===== config.mk =====
export PLATFORM = asap7
export DESIGN_NAME = alu_4_bit
export DESIGN_NICKNAME = d
export VERILOG_FILES = /design/src/rtl/alu_4_bit.sv
export SDC_FILE = /design/constraint.sdc
export NUM_CORES = 1
export LEC_CHECK = 0
export ABC_AREA = 1
export BUFFER_PORTS_ARGS = -buffer_cell BUFx4_ASAP7_75t_R
export CORE_MARGIN = 2
export CORE_UTILIZATION = 50
export CORNER = TC
export DETAILED_ROUTE_END_ITERATION = 16
export PLACE_DENSITY = 0.74
export SLEW_MARGIN = 20
export SYNTH_ARGS = -nofsm -noshare
export SYNTH_HDL_FRONTEND = slang
export SYNTH_SLANG_ARGS = --single-unit

===== constraint.sdc =====
# times in ps, capacitances in fF
create_clock -name clk -period 365 [get_ports clk]
set_input_delay 73 -clock clk [delete_from_list [all_inputs] [get_ports clk]]
set_output_delay 73 -clock clk [all_outputs]
set_load 2 [all_outputs]

===== src/rtl/alu_4_bit.sv =====
// Registered 4-bit ALU: eight opcodes, result plus carry/zero/neg/ovf flags,
// one-cycle latency, one request accepted per clock.
module alu_4_bit (
  input  logic       clk,
  input  logic       rst,
  input  logic [3:0] A,
  input  logic [3:0] B,
  input  logic [2:0] SEL,
  input  logic       in_valid,
  output logic [3:0] RESULT,
  output logic       carry,
  output logic       zero,
  output logic       neg,
  output logic       ovf,
  output logic       out_valid
);

  typedef enum logic [2:0] {
    OP_ADD = 3'b000,
    OP_SUB = 3'b001,
    OP_AND = 3'b010,
    OP_OR  = 3'b011,
    OP_NOT = 3'b100,
    OP_XOR = 3'b101,
    OP_SHL = 3'b110,
    OP_SHR = 3'b111
  } op_e;

  // Handshake: a request is accepted on any rising edge where in_valid=1 and
  // rst=0; there is no ready, so the producer never stalls. out_valid is high
  // for exactly the cycle after each accepted request.

  op_e        op;
  logic [4:0] sum5;
  logic [4:0] diff5;
  logic [3:0] r_c;
  logic       carry_c;
  logic       ovf_c;

  logic [3:0] result_d, result_q;
  logic       carry_d, carry_q;
  logic       zero_d, zero_q;
  logic       neg_d, neg_q;
  logic       ovf_d, ovf_q;
  logic       out_valid_d, out_valid_q;

  assign op    = op_e'(SEL);
  assign sum5  = {1'b0, A} + {1'b0, B};
  assign diff5 = {1'b0, A} - {1'b0, B};

  // Unary ops never reference B so an undriven B cannot leak into any output.
  always_comb begin
    r_c     = 4'b0000;
    carry_c = 1'b0;
    ovf_c   = 1'b0;
    case (op)
      OP_ADD: begin
        r_c     = sum5[3:0];
        carry_c = sum5[4];
        ovf_c   = (A[3] == B[3]) && (sum5[3] != A[3]);
      end
      OP_SUB: begin
        r_c     = diff5[3:0];
        carry_c = ~diff5[4];
        ovf_c   = (A[3] != B[3]) && (diff5[3] != A[3]);
      end
      OP_AND: r_c = A & B;
      OP_OR:  r_c = A | B;
      OP_NOT: r_c = ~A;
      OP_XOR: r_c = A ^ B;
      OP_SHL: begin
        r_c     = {A[2:0], 1'b0};
        carry_c = A[3];
      end
      OP_SHR: begin
        r_c     = {1'b0, A[3:1]};
        carry_c = A[0];
      end
      default: begin
        r_c     = 4'b0000;
        carry_c = 1'b0;
        ovf_c   = 1'b0;
      end
    endcase
  end

  always_comb begin
    result_d    = result_q;
    carry_d     = carry_q;
    zero_d      = zero_q;
    neg_d       = neg_q;
    ovf_d       = ovf_q;
    out_valid_d = in_valid;
    if (in_valid) begin
      result_d = r_c;
      carry_d  = carry_c;
      zero_d   = (r_c == 4'b0000);
      neg_d    = r_c[3];
      ovf_d    = ovf_c;
    end
  end

  // zero clears with the rest: no valid result exists straight after reset.
  always_ff @(posedge clk) begin
    if (rst) begin
      result_q    <= 4'b0000;
      carry_q     <= 1'b0;
      zero_q      <= 1'b0;
      neg_q       <= 1'b0;
      ovf_q       <= 1'b0;
      out_valid_q <= 1'b0;
    end else begin
      result_q    <= result_d;
      carry_q     <= carry_d;
      zero_q      <= zero_d;
      neg_q       <= neg_d;
      ovf_q       <= ovf_d;
      out_valid_q <= out_valid_d;
    end
  end

  assign RESULT    = result_q;
  assign carry     = carry_q;
  assign zero      = zero_q;
  assign neg       = neg_q;
  assign ovf       = ovf_q;
  assign out_valid = out_valid_q;

endmodule


==> results of run 1 <==
-- cell type report --
| type | count | area share [%] |
|---|---|---|
| sequential | 8 | 11.64 |
| multi-input combinational | 112 | 62.45 |
| tap | 42 | 6.114 |
| timing repair buffer | 22 | 11.21 |
| inverter | 28 | 7.496 |
| clock buffer | 3 | 1.092 |
-- cells in the mapped netlist --
library cell | number | area [sq um]
AOI21x1 | 11 | 1.283
OA21x2 | 2 | 0.2041
OAI21x1 | 11 | 1.283
NOR2x1 | 20 | 1.750
BUFx4f | 2 | 0.2333
NAND2x2 | 2 | 0.2916
BUFx2 | 3 | 0.2187
BUFx6f | 3 | 0.4374
AO21x1 | 9 | 0.7873
NAND2x1 | 25 | 2.187
AND3x1 | 2 | 0.1750
INVx2 | 3 | 0.1750
NOR2x2 | 5 | 0.7290
XOR2x2 | 1 | 0.1604
NOR3x1 | 3 | 0.4811
BUFx12f | 3 | 0.7873
AND2x2 | 3 | 0.2624
OA22x2 | 1 | 0.1458
XNOR2x2 | 2 | 0.3208
NAND3x1 | 6 | 0.9623
AOI221x1 | 1 | 0.2041
INVx8 | 1 | 0.1458
FAx1 | 3 | 0.6124
INVx1 | 20 | 0.8748
INVx3 | 3 | 0.2187
OR2x2 | 1 | 0.08748
INVx4 | 1 | 0.08748
OR3x1 | 1 | 0.08748
DFFHQNx1 | 8 | 2.333
NAND3x2 | 1 | 0.2916
AND4x1 | 2 | 0.2041
-- metrics by stage --
step                      hold slack (ps)  setup slack (ps)
final                               57.77             72.46
after detailed placement            61.79             28.33
after global placement              59.66             34.98
after CTS                           58.62             73.04
after floorplan                     57.47             56.15
after global routing                58.24             56.99
-- cells by family (layout without fill, tap and decap cells) --
| logic type | after synthesis | in the layout | share of synthesized area [%] |
|---|---|---|---|
| AOI/OAI and AO/OA | 35 | 35 | 21.68 |
| DFF | 8 | 8 | 12.94 |
| xor gates and xnor gates | 3 | 3 | 2.670 |
| adders and majority gates | 3 | 3 | 3.398 |
| and+or+nand+nor | 71 | 71 | 41.67 |
| buffers and inverters | 39 | 53 | 17.64 |
-- sequential cells by signal, summed over array words and instances (netlist names) --
| name | count |
|---|---|
| zero | 1 |
| carry | 1 |
| ovf | 1 |
| RESULT | 4 |
| out_valid | 1 |
-- worst max-delay path, cell delays in order --
cell	delay, ps
BUFx4	30
INVx3	21
FAx1	26
FAx1	71
NOR2x1	20
NOR3x1	19
NAND3x1	23
NOR2x1	14
NAND2x1	16
AOI21x1	10
-- report_power, final --
| group | switching [mW] | total [mW] | internal [mW] |
|---|---|---|---|
| logic | 0.0289 | 0.0488 | 0.0199 |
| clock network | 0.00838 | 0.0168 | 0.00839 |
| registers | 0.000943 | 0.0292 | 0.0282 |
| total | 0.0382 | 0.0947 | 0.0565 |
-- layer usage --
layer / vias up / routed length, microns
M1: 514 / -
M2: 616 / 119
M3: 52 / 157
M4: 13 / 23
M5: 0 / 14
M6: 0 / 0
M7: - / 0
-- path summary, 6_finish.rpt --
path,startpoint,endpoint,slack [ps],cells past startpoint
hold reg to reg,RESULT[1],RESULT[1],61,1
hold / removal,rst,zero,58,2
setup reg to reg,RESULT[2],RESULT[2],261,2
setup / recovery,A[1],zero,72,10
==> flow_metrics.py, run 1 <==
metrics = {
    "logic_synthesis": {
        "ys_seq_elements": 8,
        "yosysWarnings": 1,
        "syn_avg_cell_area_sq_um": 0.1133,
        "synthCells": 159,
        "synth.distinct_cells": 31,
        "ys_seq_area_share_pct": 12.94,
        "syn_nets": 176,
        "synth.cell_area_sq_um": 18.02,
    },
    "grt": {
        "grt_util_m3_pct": 8.382,
        "grt.busiest_layer": "M2",
        "grt_pass1_vias": 1184,
        "track_usage_pct": 4.150,
        "grt_overflow": 0,
        "grt_pass1_wl_microns": 543,
        "grt_start_max_net_pins": 12,
        "grt_use_m2_pct": 8.840,
        "grtUsagem4_pct": 1.345,
    },
    "final_layout": {
        "syn_to_final_growth_pct": 11.16,
        "layout_commonest_cell": "NAND2x1",
        "drive_gt1_share_pct": 29.48,
        "fin_cells": 215,
        "regArea_sq_um": 2.333,
        "n_antenna_cell": 0,
        "final_cell_mix": "NAND2x1, BUFx4, INVx1, NOR2x1",
        "final_cell_area_sq_um": 20.03,
        "multi_input_area_sq_um": 12.51,
        "fill_cells": 204,
        "post-route-util_pct": 59.48,
        "nets": 192,
    },
    "min_path": {
        "min_path_type": "input pin to register",
    },
    "routing": {
        "drt-initial-drc-count": 10,
        "wl_per_cell_microns": 1.460,
        "dr.pass1.iters": 2,
        "drcViolationCount": 0,
        "vias_per_cell": 5.558,
        "vias": 1195,
        "ant_nets": 0,
        "drt-total-wl_microns": 314,
    },
    "clocking": {
        "cts_buffers": 3,
        "ctsResizeCount": 0,
        "hold_buffers": 0,
        "clkLatencyLatePin_ps": 37,
        "path_clk_slew_ps": 15,
        "cts_tree": "done",
        "cts_buffer_depth": 2,
        "clock-sinks": 8,
        "post-cts-setup-buffer-count": 0,
        "root_buffer": "BUFx2",
        "htree_levels": 1,
    },
    "timing": {
        "slew-limit-headroom_pct": 77.62,
        "finalSetupViolCount": 0,
        "final_max_slew_viol_count": 0,
        "finalHoldViolCount": 0,
        "grt_setup_unrepaired": "no",
        "setup_tns_ps": 0,
        "period_share_pct": 80.15,
        "clock_skew_ps": 0,
        "period_needed_ps": 292.5,
        "tightest_slew_ps": 71.61,
        "max_freq_ghz": 3.418,
    },
    "power_and_ir_drop": {
        "p_per_area_nw_per_um2": 4729,
        "power_mw": 0.09473,
        "max-vdd-ir-drop_v": 0.001302,
        "p_leak_nw": 14.77,
    },
    "worst_setup_path": {
        "required_ps": 396,
        "end_kind": "register",
        "worstSetupStartpointType": "input pin",
        "arrival_ps": 324,
        "crit_type": "input pin to register",
        "critPathMaxFanout": 6,
    },
    "run": {
        "max_cap_viol_count": 0,
    },
    "floorplan": {
        "fp.dieH_microns": 10.00,
        "core_area_sq_um": 33.68,
        "start_util_pct": 53.51,
        "dieArea_sq_um": 100.1,
        "die_x_microns": 10.00,
        "top_level_ports": 23,
        "rows": 21,
    },
    "place": {
        "place_congestion": 0.4830,
        "placed_cells": 212,
        "dp_hpwl_microns": 283.3,
        "io_buffers": 22,
        "place_area_sq_um": 19.81,
    },
    "status": {
        "outcome": "complete, no violations",
    },
}
Note: power is estimated with default switching activity, not from simulation.
==> run 2: changes to the inputs <==
Clock period 365 ps to 280 ps, I/O delays scaled along.
==> run 2 against run 1 <==
Compared with the run above: clock-buffer cell count did not move; sequential power rose by 30%; worst setup slack got worse by 52 ps; cell count rose by 5.1%; core utilization rose by 3.2 points; sequential share of layout area fell by 0.59 points; critical path depth did not move; die area did not move; cell area rose by 5.3%; combinational power rose by 40%; largest cell class unchanged.
==> flow_metrics.py, run 2 (synthesis results as in run 1) <==
metrics = {
    "status": {
        "outcome": "complete, no violations",
    },
    "run": {
        "max_cap_viol_count": 0,
    },
    "place": {
        "dpl_worst_slack_ps": -19.48,
        "io_buffers": 22,
        "place_congestion": 0.4764,
        "dp_hpwl_microns": 293.7,
    },
    "worst_setup_path": {
        "required_ps": 311,
        "worstSetupStartpointType": "input pin",
        "critPathMaxFanout": 3,
        "critPathTopFamily": "simple AND/OR/NAND/NOR gates",
        "path_cells": "BUFx4, NAND2x2, FAx1, FAx1, NOR2x1, NOR3x1, NAND3x1, NOR2x1, NAND2x1, AOI21x1",
        "reg2reg_slack_ps": 176,
        "crit_type": "input pin to register",
        "critPathSlowestCell": "FAx1",
        "arrival_ps": 290,
        "end_kind": "register",
        "slowest_delay_ps": 66,
        "critPathBufInv": 1,
    },
    "final_layout": {
        "n_antenna_cell": 0,
        "drive_gt1_share_pct": 34.24,
        "largest_reg_flops": 4,
        "final_cell_mix": "NAND2x1, BUFx4, INVx1, NOR2x1",
        "fill_cells": 192,
        "layout_commonest_cell": "NAND2x1",
        "syn_to_final_growth_pct": 17.07,
        "nets": 203,
    },
    "floorplan": {
        "top_level_ports": 23,
        "core_area_sq_um": 33.68,
        "start_util_pct": 53.51,
        "dieArea_sq_um": 100.1,
        "fp.dieH_microns": 10.00,
        "rows": 21,
        "die_x_microns": 10.00,
    },
    "timing": {
        "setup_ws_ps": 20.69,
        "slew-limit-headroom_pct": 77.27,
        "finalHoldViolCount": 0,
        "finalSetupViolCount": 0,
        "grt_setup_unrepaired": "no",
        "period_share_pct": 92.61,
        "final_max_slew_viol_count": 0,
        "whs_ps": 41.25,
        "period_needed_ps": 259.3,
        "tightest_slew_ps": 72.74,
        "max_freq_ghz": 3.856,
        "clock_skew_ps": 0,
    },
    "power_and_ir_drop": {
        "swShare_pct": 39.76,
        "seq_power_share_pct": 29.7,
        "power.internal_mw": 0.07712,
        "p_per_area_nw_per_um2": 6070,
        "p_clk_share_pct": 17.0,
        "comb_power_share_pct": 53.3,
        "switchingPower_mw": 0.05092,
        "max-vdd-ir-drop_v": 0.001924,
        "p_leak_nw": 16.08,
    },
    "clocking": {
        "hold_buffers": 0,
        "post-cts-setup-buffer-count": 0,
        "path_clk_slew_ps": 15,
        "cts_buffers": 3,
        "root_buffer": "BUFx2",
        "cts_buffer_depth": 2,
        "clock-sinks": 8,
        "htree_levels": 1,
        "cts_tree": "done",
        "ctsResizeCount": 0,
        "clkLatencyLatePin_ps": 37,
    },
    "grt": {
        "grt_overflow": 0,
        "grt_pass1_vias": 1256,
        "track_usage_pct": 4.114,
        "grt_pass1_wl_microns": 536,
        "grt_start_max_net_pins": 12,
    },
    "routing": {
        "drt-initial-drc-count": 6,
        "wl_per_cell_microns": 1.420,
        "drcViolationCount": 0,
        "vias": 1252,
        "drt-total-wl_microns": 321,
        "vias_per_cell": 5.540,
        "dr.pass1.iters": 2,
        "ant_nets": 0,
    },
    "min_path": {
        "min_path_type": "input pin to register",
    },
}
## run 2: cell count changes in the layout (fill, tap and decap cells not counted)
cell,change
BUFx3,+11
INVx3,-1
INVx6,+1
NAND2x1,-1
NAND2x2,+1
## run 2: final cells by class
type	instances	area, sq um	area share, %
Sequential cell	8	2.333	11.06
Timing Repair Buffer	33	3.208	15.20
Inverter	28	1.545	7.325
Clock buffer	3	0.2187	1.037
Multi-Input combinational cell	112	12.57	59.57
Tap cell	42	1.225	5.805
## run 2: power groups by stage
stage / combinational, mW / clock, mW / sequential (mW)
final: 0.0683 / 0.0218 / 0.0381
after global routing: 0.0715 / 0.0232 / 0.0381
after CTS: 0.0689 / 0.0218 / 0.0381
after detailed placement: 0.0688 / 0 / 0.0390
after global placement: 0.0679 / 0 / 0.0390
after floorplan: 0.0565 / 0 / 0.0389
## run 2: worst paths after layout
| check | startpoint | endpoint | cells after the start |
|---|---|---|---|
| setup / recovery | A[0] | zero | 10 |
| setup reg to reg | RESULT[0] | RESULT[0] | 2 |
| hold / removal | rst | zero | 2 |
| hold reg to reg | RESULT[1] | RESULT[1] | 1 |
## run 2: stage by stage
stage                     TNS (ps)  power, mW  instance area (sq um)  util, %  instances
after floorplan                  0    0.09541                  18.39        -        159
after global placement      -27.32     0.1069                  20.88    61.99        223
after detailed placement    -38.20     0.1078                  20.88    61.99        223
after CTS                        0     0.1288                  21.10    62.64        226
after global routing             0     0.1328                  21.10    62.64        226
final                            0     0.1281                  21.10    62.64        226
## run 2: per-layer routing
| metal | track usage, % | vias to the layer above | wire (microns) |
|---|---|---|---|
| M1 | - | 536 | - |
| M2 | 8.448 | 655 | 121 |
| M3 | 8.568 | 47 | 163 |
| M4 | 1.385 | 14 | 24 |
| M5 | 1.426 | 0 | 13 |
| M6 | 0 | 0 | 0 |
| M7 | 0 | - | 0 |
## run 2: worst register-to-register path, stage delays in order, from the launching register on
cell and delay [ps]:
DFFHQNx1 53, AO21x1 27, AOI21x1 13
==> run 3: changes to the inputs <==
Settings changed: MAX_ROUTING_LAYER set to M5.
==> run 3 against run 2 <==
Compared with the run above: maximum frequency down 0.20%; critical endpoint unchanged; first-iteration DRC count up 83%; clock skew unchanged; register-to-register slack about the same; clock power about the same; cell count unchanged; worst hold slack about the same; worst setup slack worse by 0.53 ps; via count up 0.64%; critical path depth unchanged; core utilization unchanged.
==> flow_metrics.py, run 3 (synthesis results as in run 1) <==
metrics = {
    "status": {
        "outcome": "complete, no violations",
    },
    "final_layout": {
        "syn_to_final_growth_pct": 17.07,
        "final_cell_mix": "NAND2x1, BUFx4, INVx1, NOR2x1",
        "nets": 203,
        "n_antenna_cell": 0,
        "layout_commonest_cell": "NAND2x1",
        "drive_gt1_share_pct": 34.24,
        "largest_reg_flops": 4,
    },
    "floorplan": {
        "dieArea_sq_um": 100.1,
        "start_util_pct": 53.51,
        "core_area_sq_um": 33.68,
        "top_level_ports": 23,
        "fp.dieH_microns": 10.00,
        "rows": 21,
        "die_x_microns": 10.00,
    },
    "timing": {
        "slew-limit-headroom_pct": 77.44,
        "final_max_slew_viol_count": 0,
        "clock_skew_ps": 0,
        "finalHoldViolCount": 0,
        "whs_ps": 41.21,
        "finalSetupViolCount": 0,
        "period_share_pct": 92.80,
        "period_needed_ps": 259.8,
        "tightest_slew_ps": 72.20,
        "grt_setup_unrepaired": "no",
        "max_freq_ghz": 3.849,
    },
    "clocking": {
        "post-cts-setup-buffer-count": 0,
        "clkLatencyLatePin_ps": 37,
        "hold_buffers": 0,
        "ctsResizeCount": 0,
        "cts_buffer_depth": 2,
        "cts_tree": "done",
        "htree_levels": 1,
        "root_buffer": "BUFx2",
        "path_clk_slew_ps": 15,
        "cts_buffers": 3,
        "clock-sinks": 8,
    },
    "routing": {
        "wl_m2_microns": 123,
        "wl_per_cell_microns": 1.438,
        "vias": 1260,
        "wl_m3_microns": 160,
        "ant_nets": 0,
        "drcViolationCount": 0,
        "dr.pass1.iters": 3,
        "vias_per_cell": 5.575,
        "drt-total-wl_microns": 325,
        "dr_wl_m4_microns": 21,
        "drt-initial-drc-count": 11,
    },
    "grt": {
        "track_usage_pct": 5.330,
        "grt_pass1_vias": 1257,
        "grt_start_max_net_pins": 12,
        "grt_overflow": 0,
        "grt_pass1_wl_microns": 527,
    },
    "place": {
        "dp_hpwl_microns": 296.2,
        "io_buffers": 22,
        "place_congestion": 0.5170,
    },
    "min_path": {
        "min_path_type": "input pin to register",
        "holdPathStages": 2,
    },
    "power_and_ir_drop": {
        "power_mw": 0.1284,
        "max-vdd-ir-drop_v": 0.002310,
        "p_leak_nw": 16.08,
        "p_per_area_nw_per_um2": 6086,
    },
    "worst_setup_path": {
        "path_cells": "BUFx4, NAND2x2, FAx1, FAx1, NOR2x1, NOR3x1, NAND3x1, NOR2x1, NAND2x1, AOI21x1",
        "critPathSlowestCell": "FAx1",
        "critPathMaxFanout": 3,
        "required_ps": 311,
        "rr_worst_depth": 2,
        "end_kind": "register",
        "crit_type": "input pin to register",
        "arrival_ps": 291,
        "slowest_delay_ps": 66,
        "worstSetupStartpointType": "input pin",
    },
    "run": {
        "max_cap_viol_count": 0,
    },
}
run 3: path summary, 6_finish.rpt:
kind	slack, ps	to	from
max	20	zero	A[0]
max reg2reg	176	RESULT[0]	RESULT[0]
min reg2reg	62	RESULT[1]	RESULT[1]
min	41	zero	rst
run 3: report_power, final:
group	internal, mW	total (mW)	switching, mW
Combinational	0.0294	0.0682	0.0388
Sequential	0.0368	0.0380	0.00127
Clock	0.0110	0.0221	0.0112
run 3: metal layers:
| metal | vias up | global-route usage [%] | share of wire [%] |
|---|---|---|---|
| M3 | 45 | 8.351 | 49 |
| M2 | 665 | 8.130 | 38 |
| M4 | 14 | 1.426 | 6.5 |
| M7 | - | - | 0 |
| M5 | 0 | 1.929 | 5.8 |
| M1 | 536 | - | - |
| M6 | 0 | - | 0 |
run 3: critical path: cells and delay by family:
kind	cells	cell delay, ps
AND/OR/NAND/NOR	6	103
buffers and inverters	1	27
AO/OA/AOI/OAI	1	10
adder cells (fa/ha/maj)	2	94
run 3: final cells by class:
class,count,area [sq um]
fillers,187,12.58
multi-input cells,112,12.57
repair buffers,33,3.208
flip-flops and latches,8,2.333
inverters,28,1.545
well taps,42,1.225
clock buffers,3,0.2187
run 3: metrics by stage:
step	TNS (ps)	instance area [sq um]	std cells	worst slack (ps)	utilization (%)
6_report	0	21.10	226	20.17	62.64
2_1_floorplan	0	18.39	159	0.1256	-
3_5_place_dp	-39.31	20.88	223	-20.03	61.99
5_1_grt	0	21.10	226	11.57	62.64
4_1_cts	0	21.10	226	19.18	62.64
3_3_place_gp	-27.41	20.88	223	-14.56	61.99
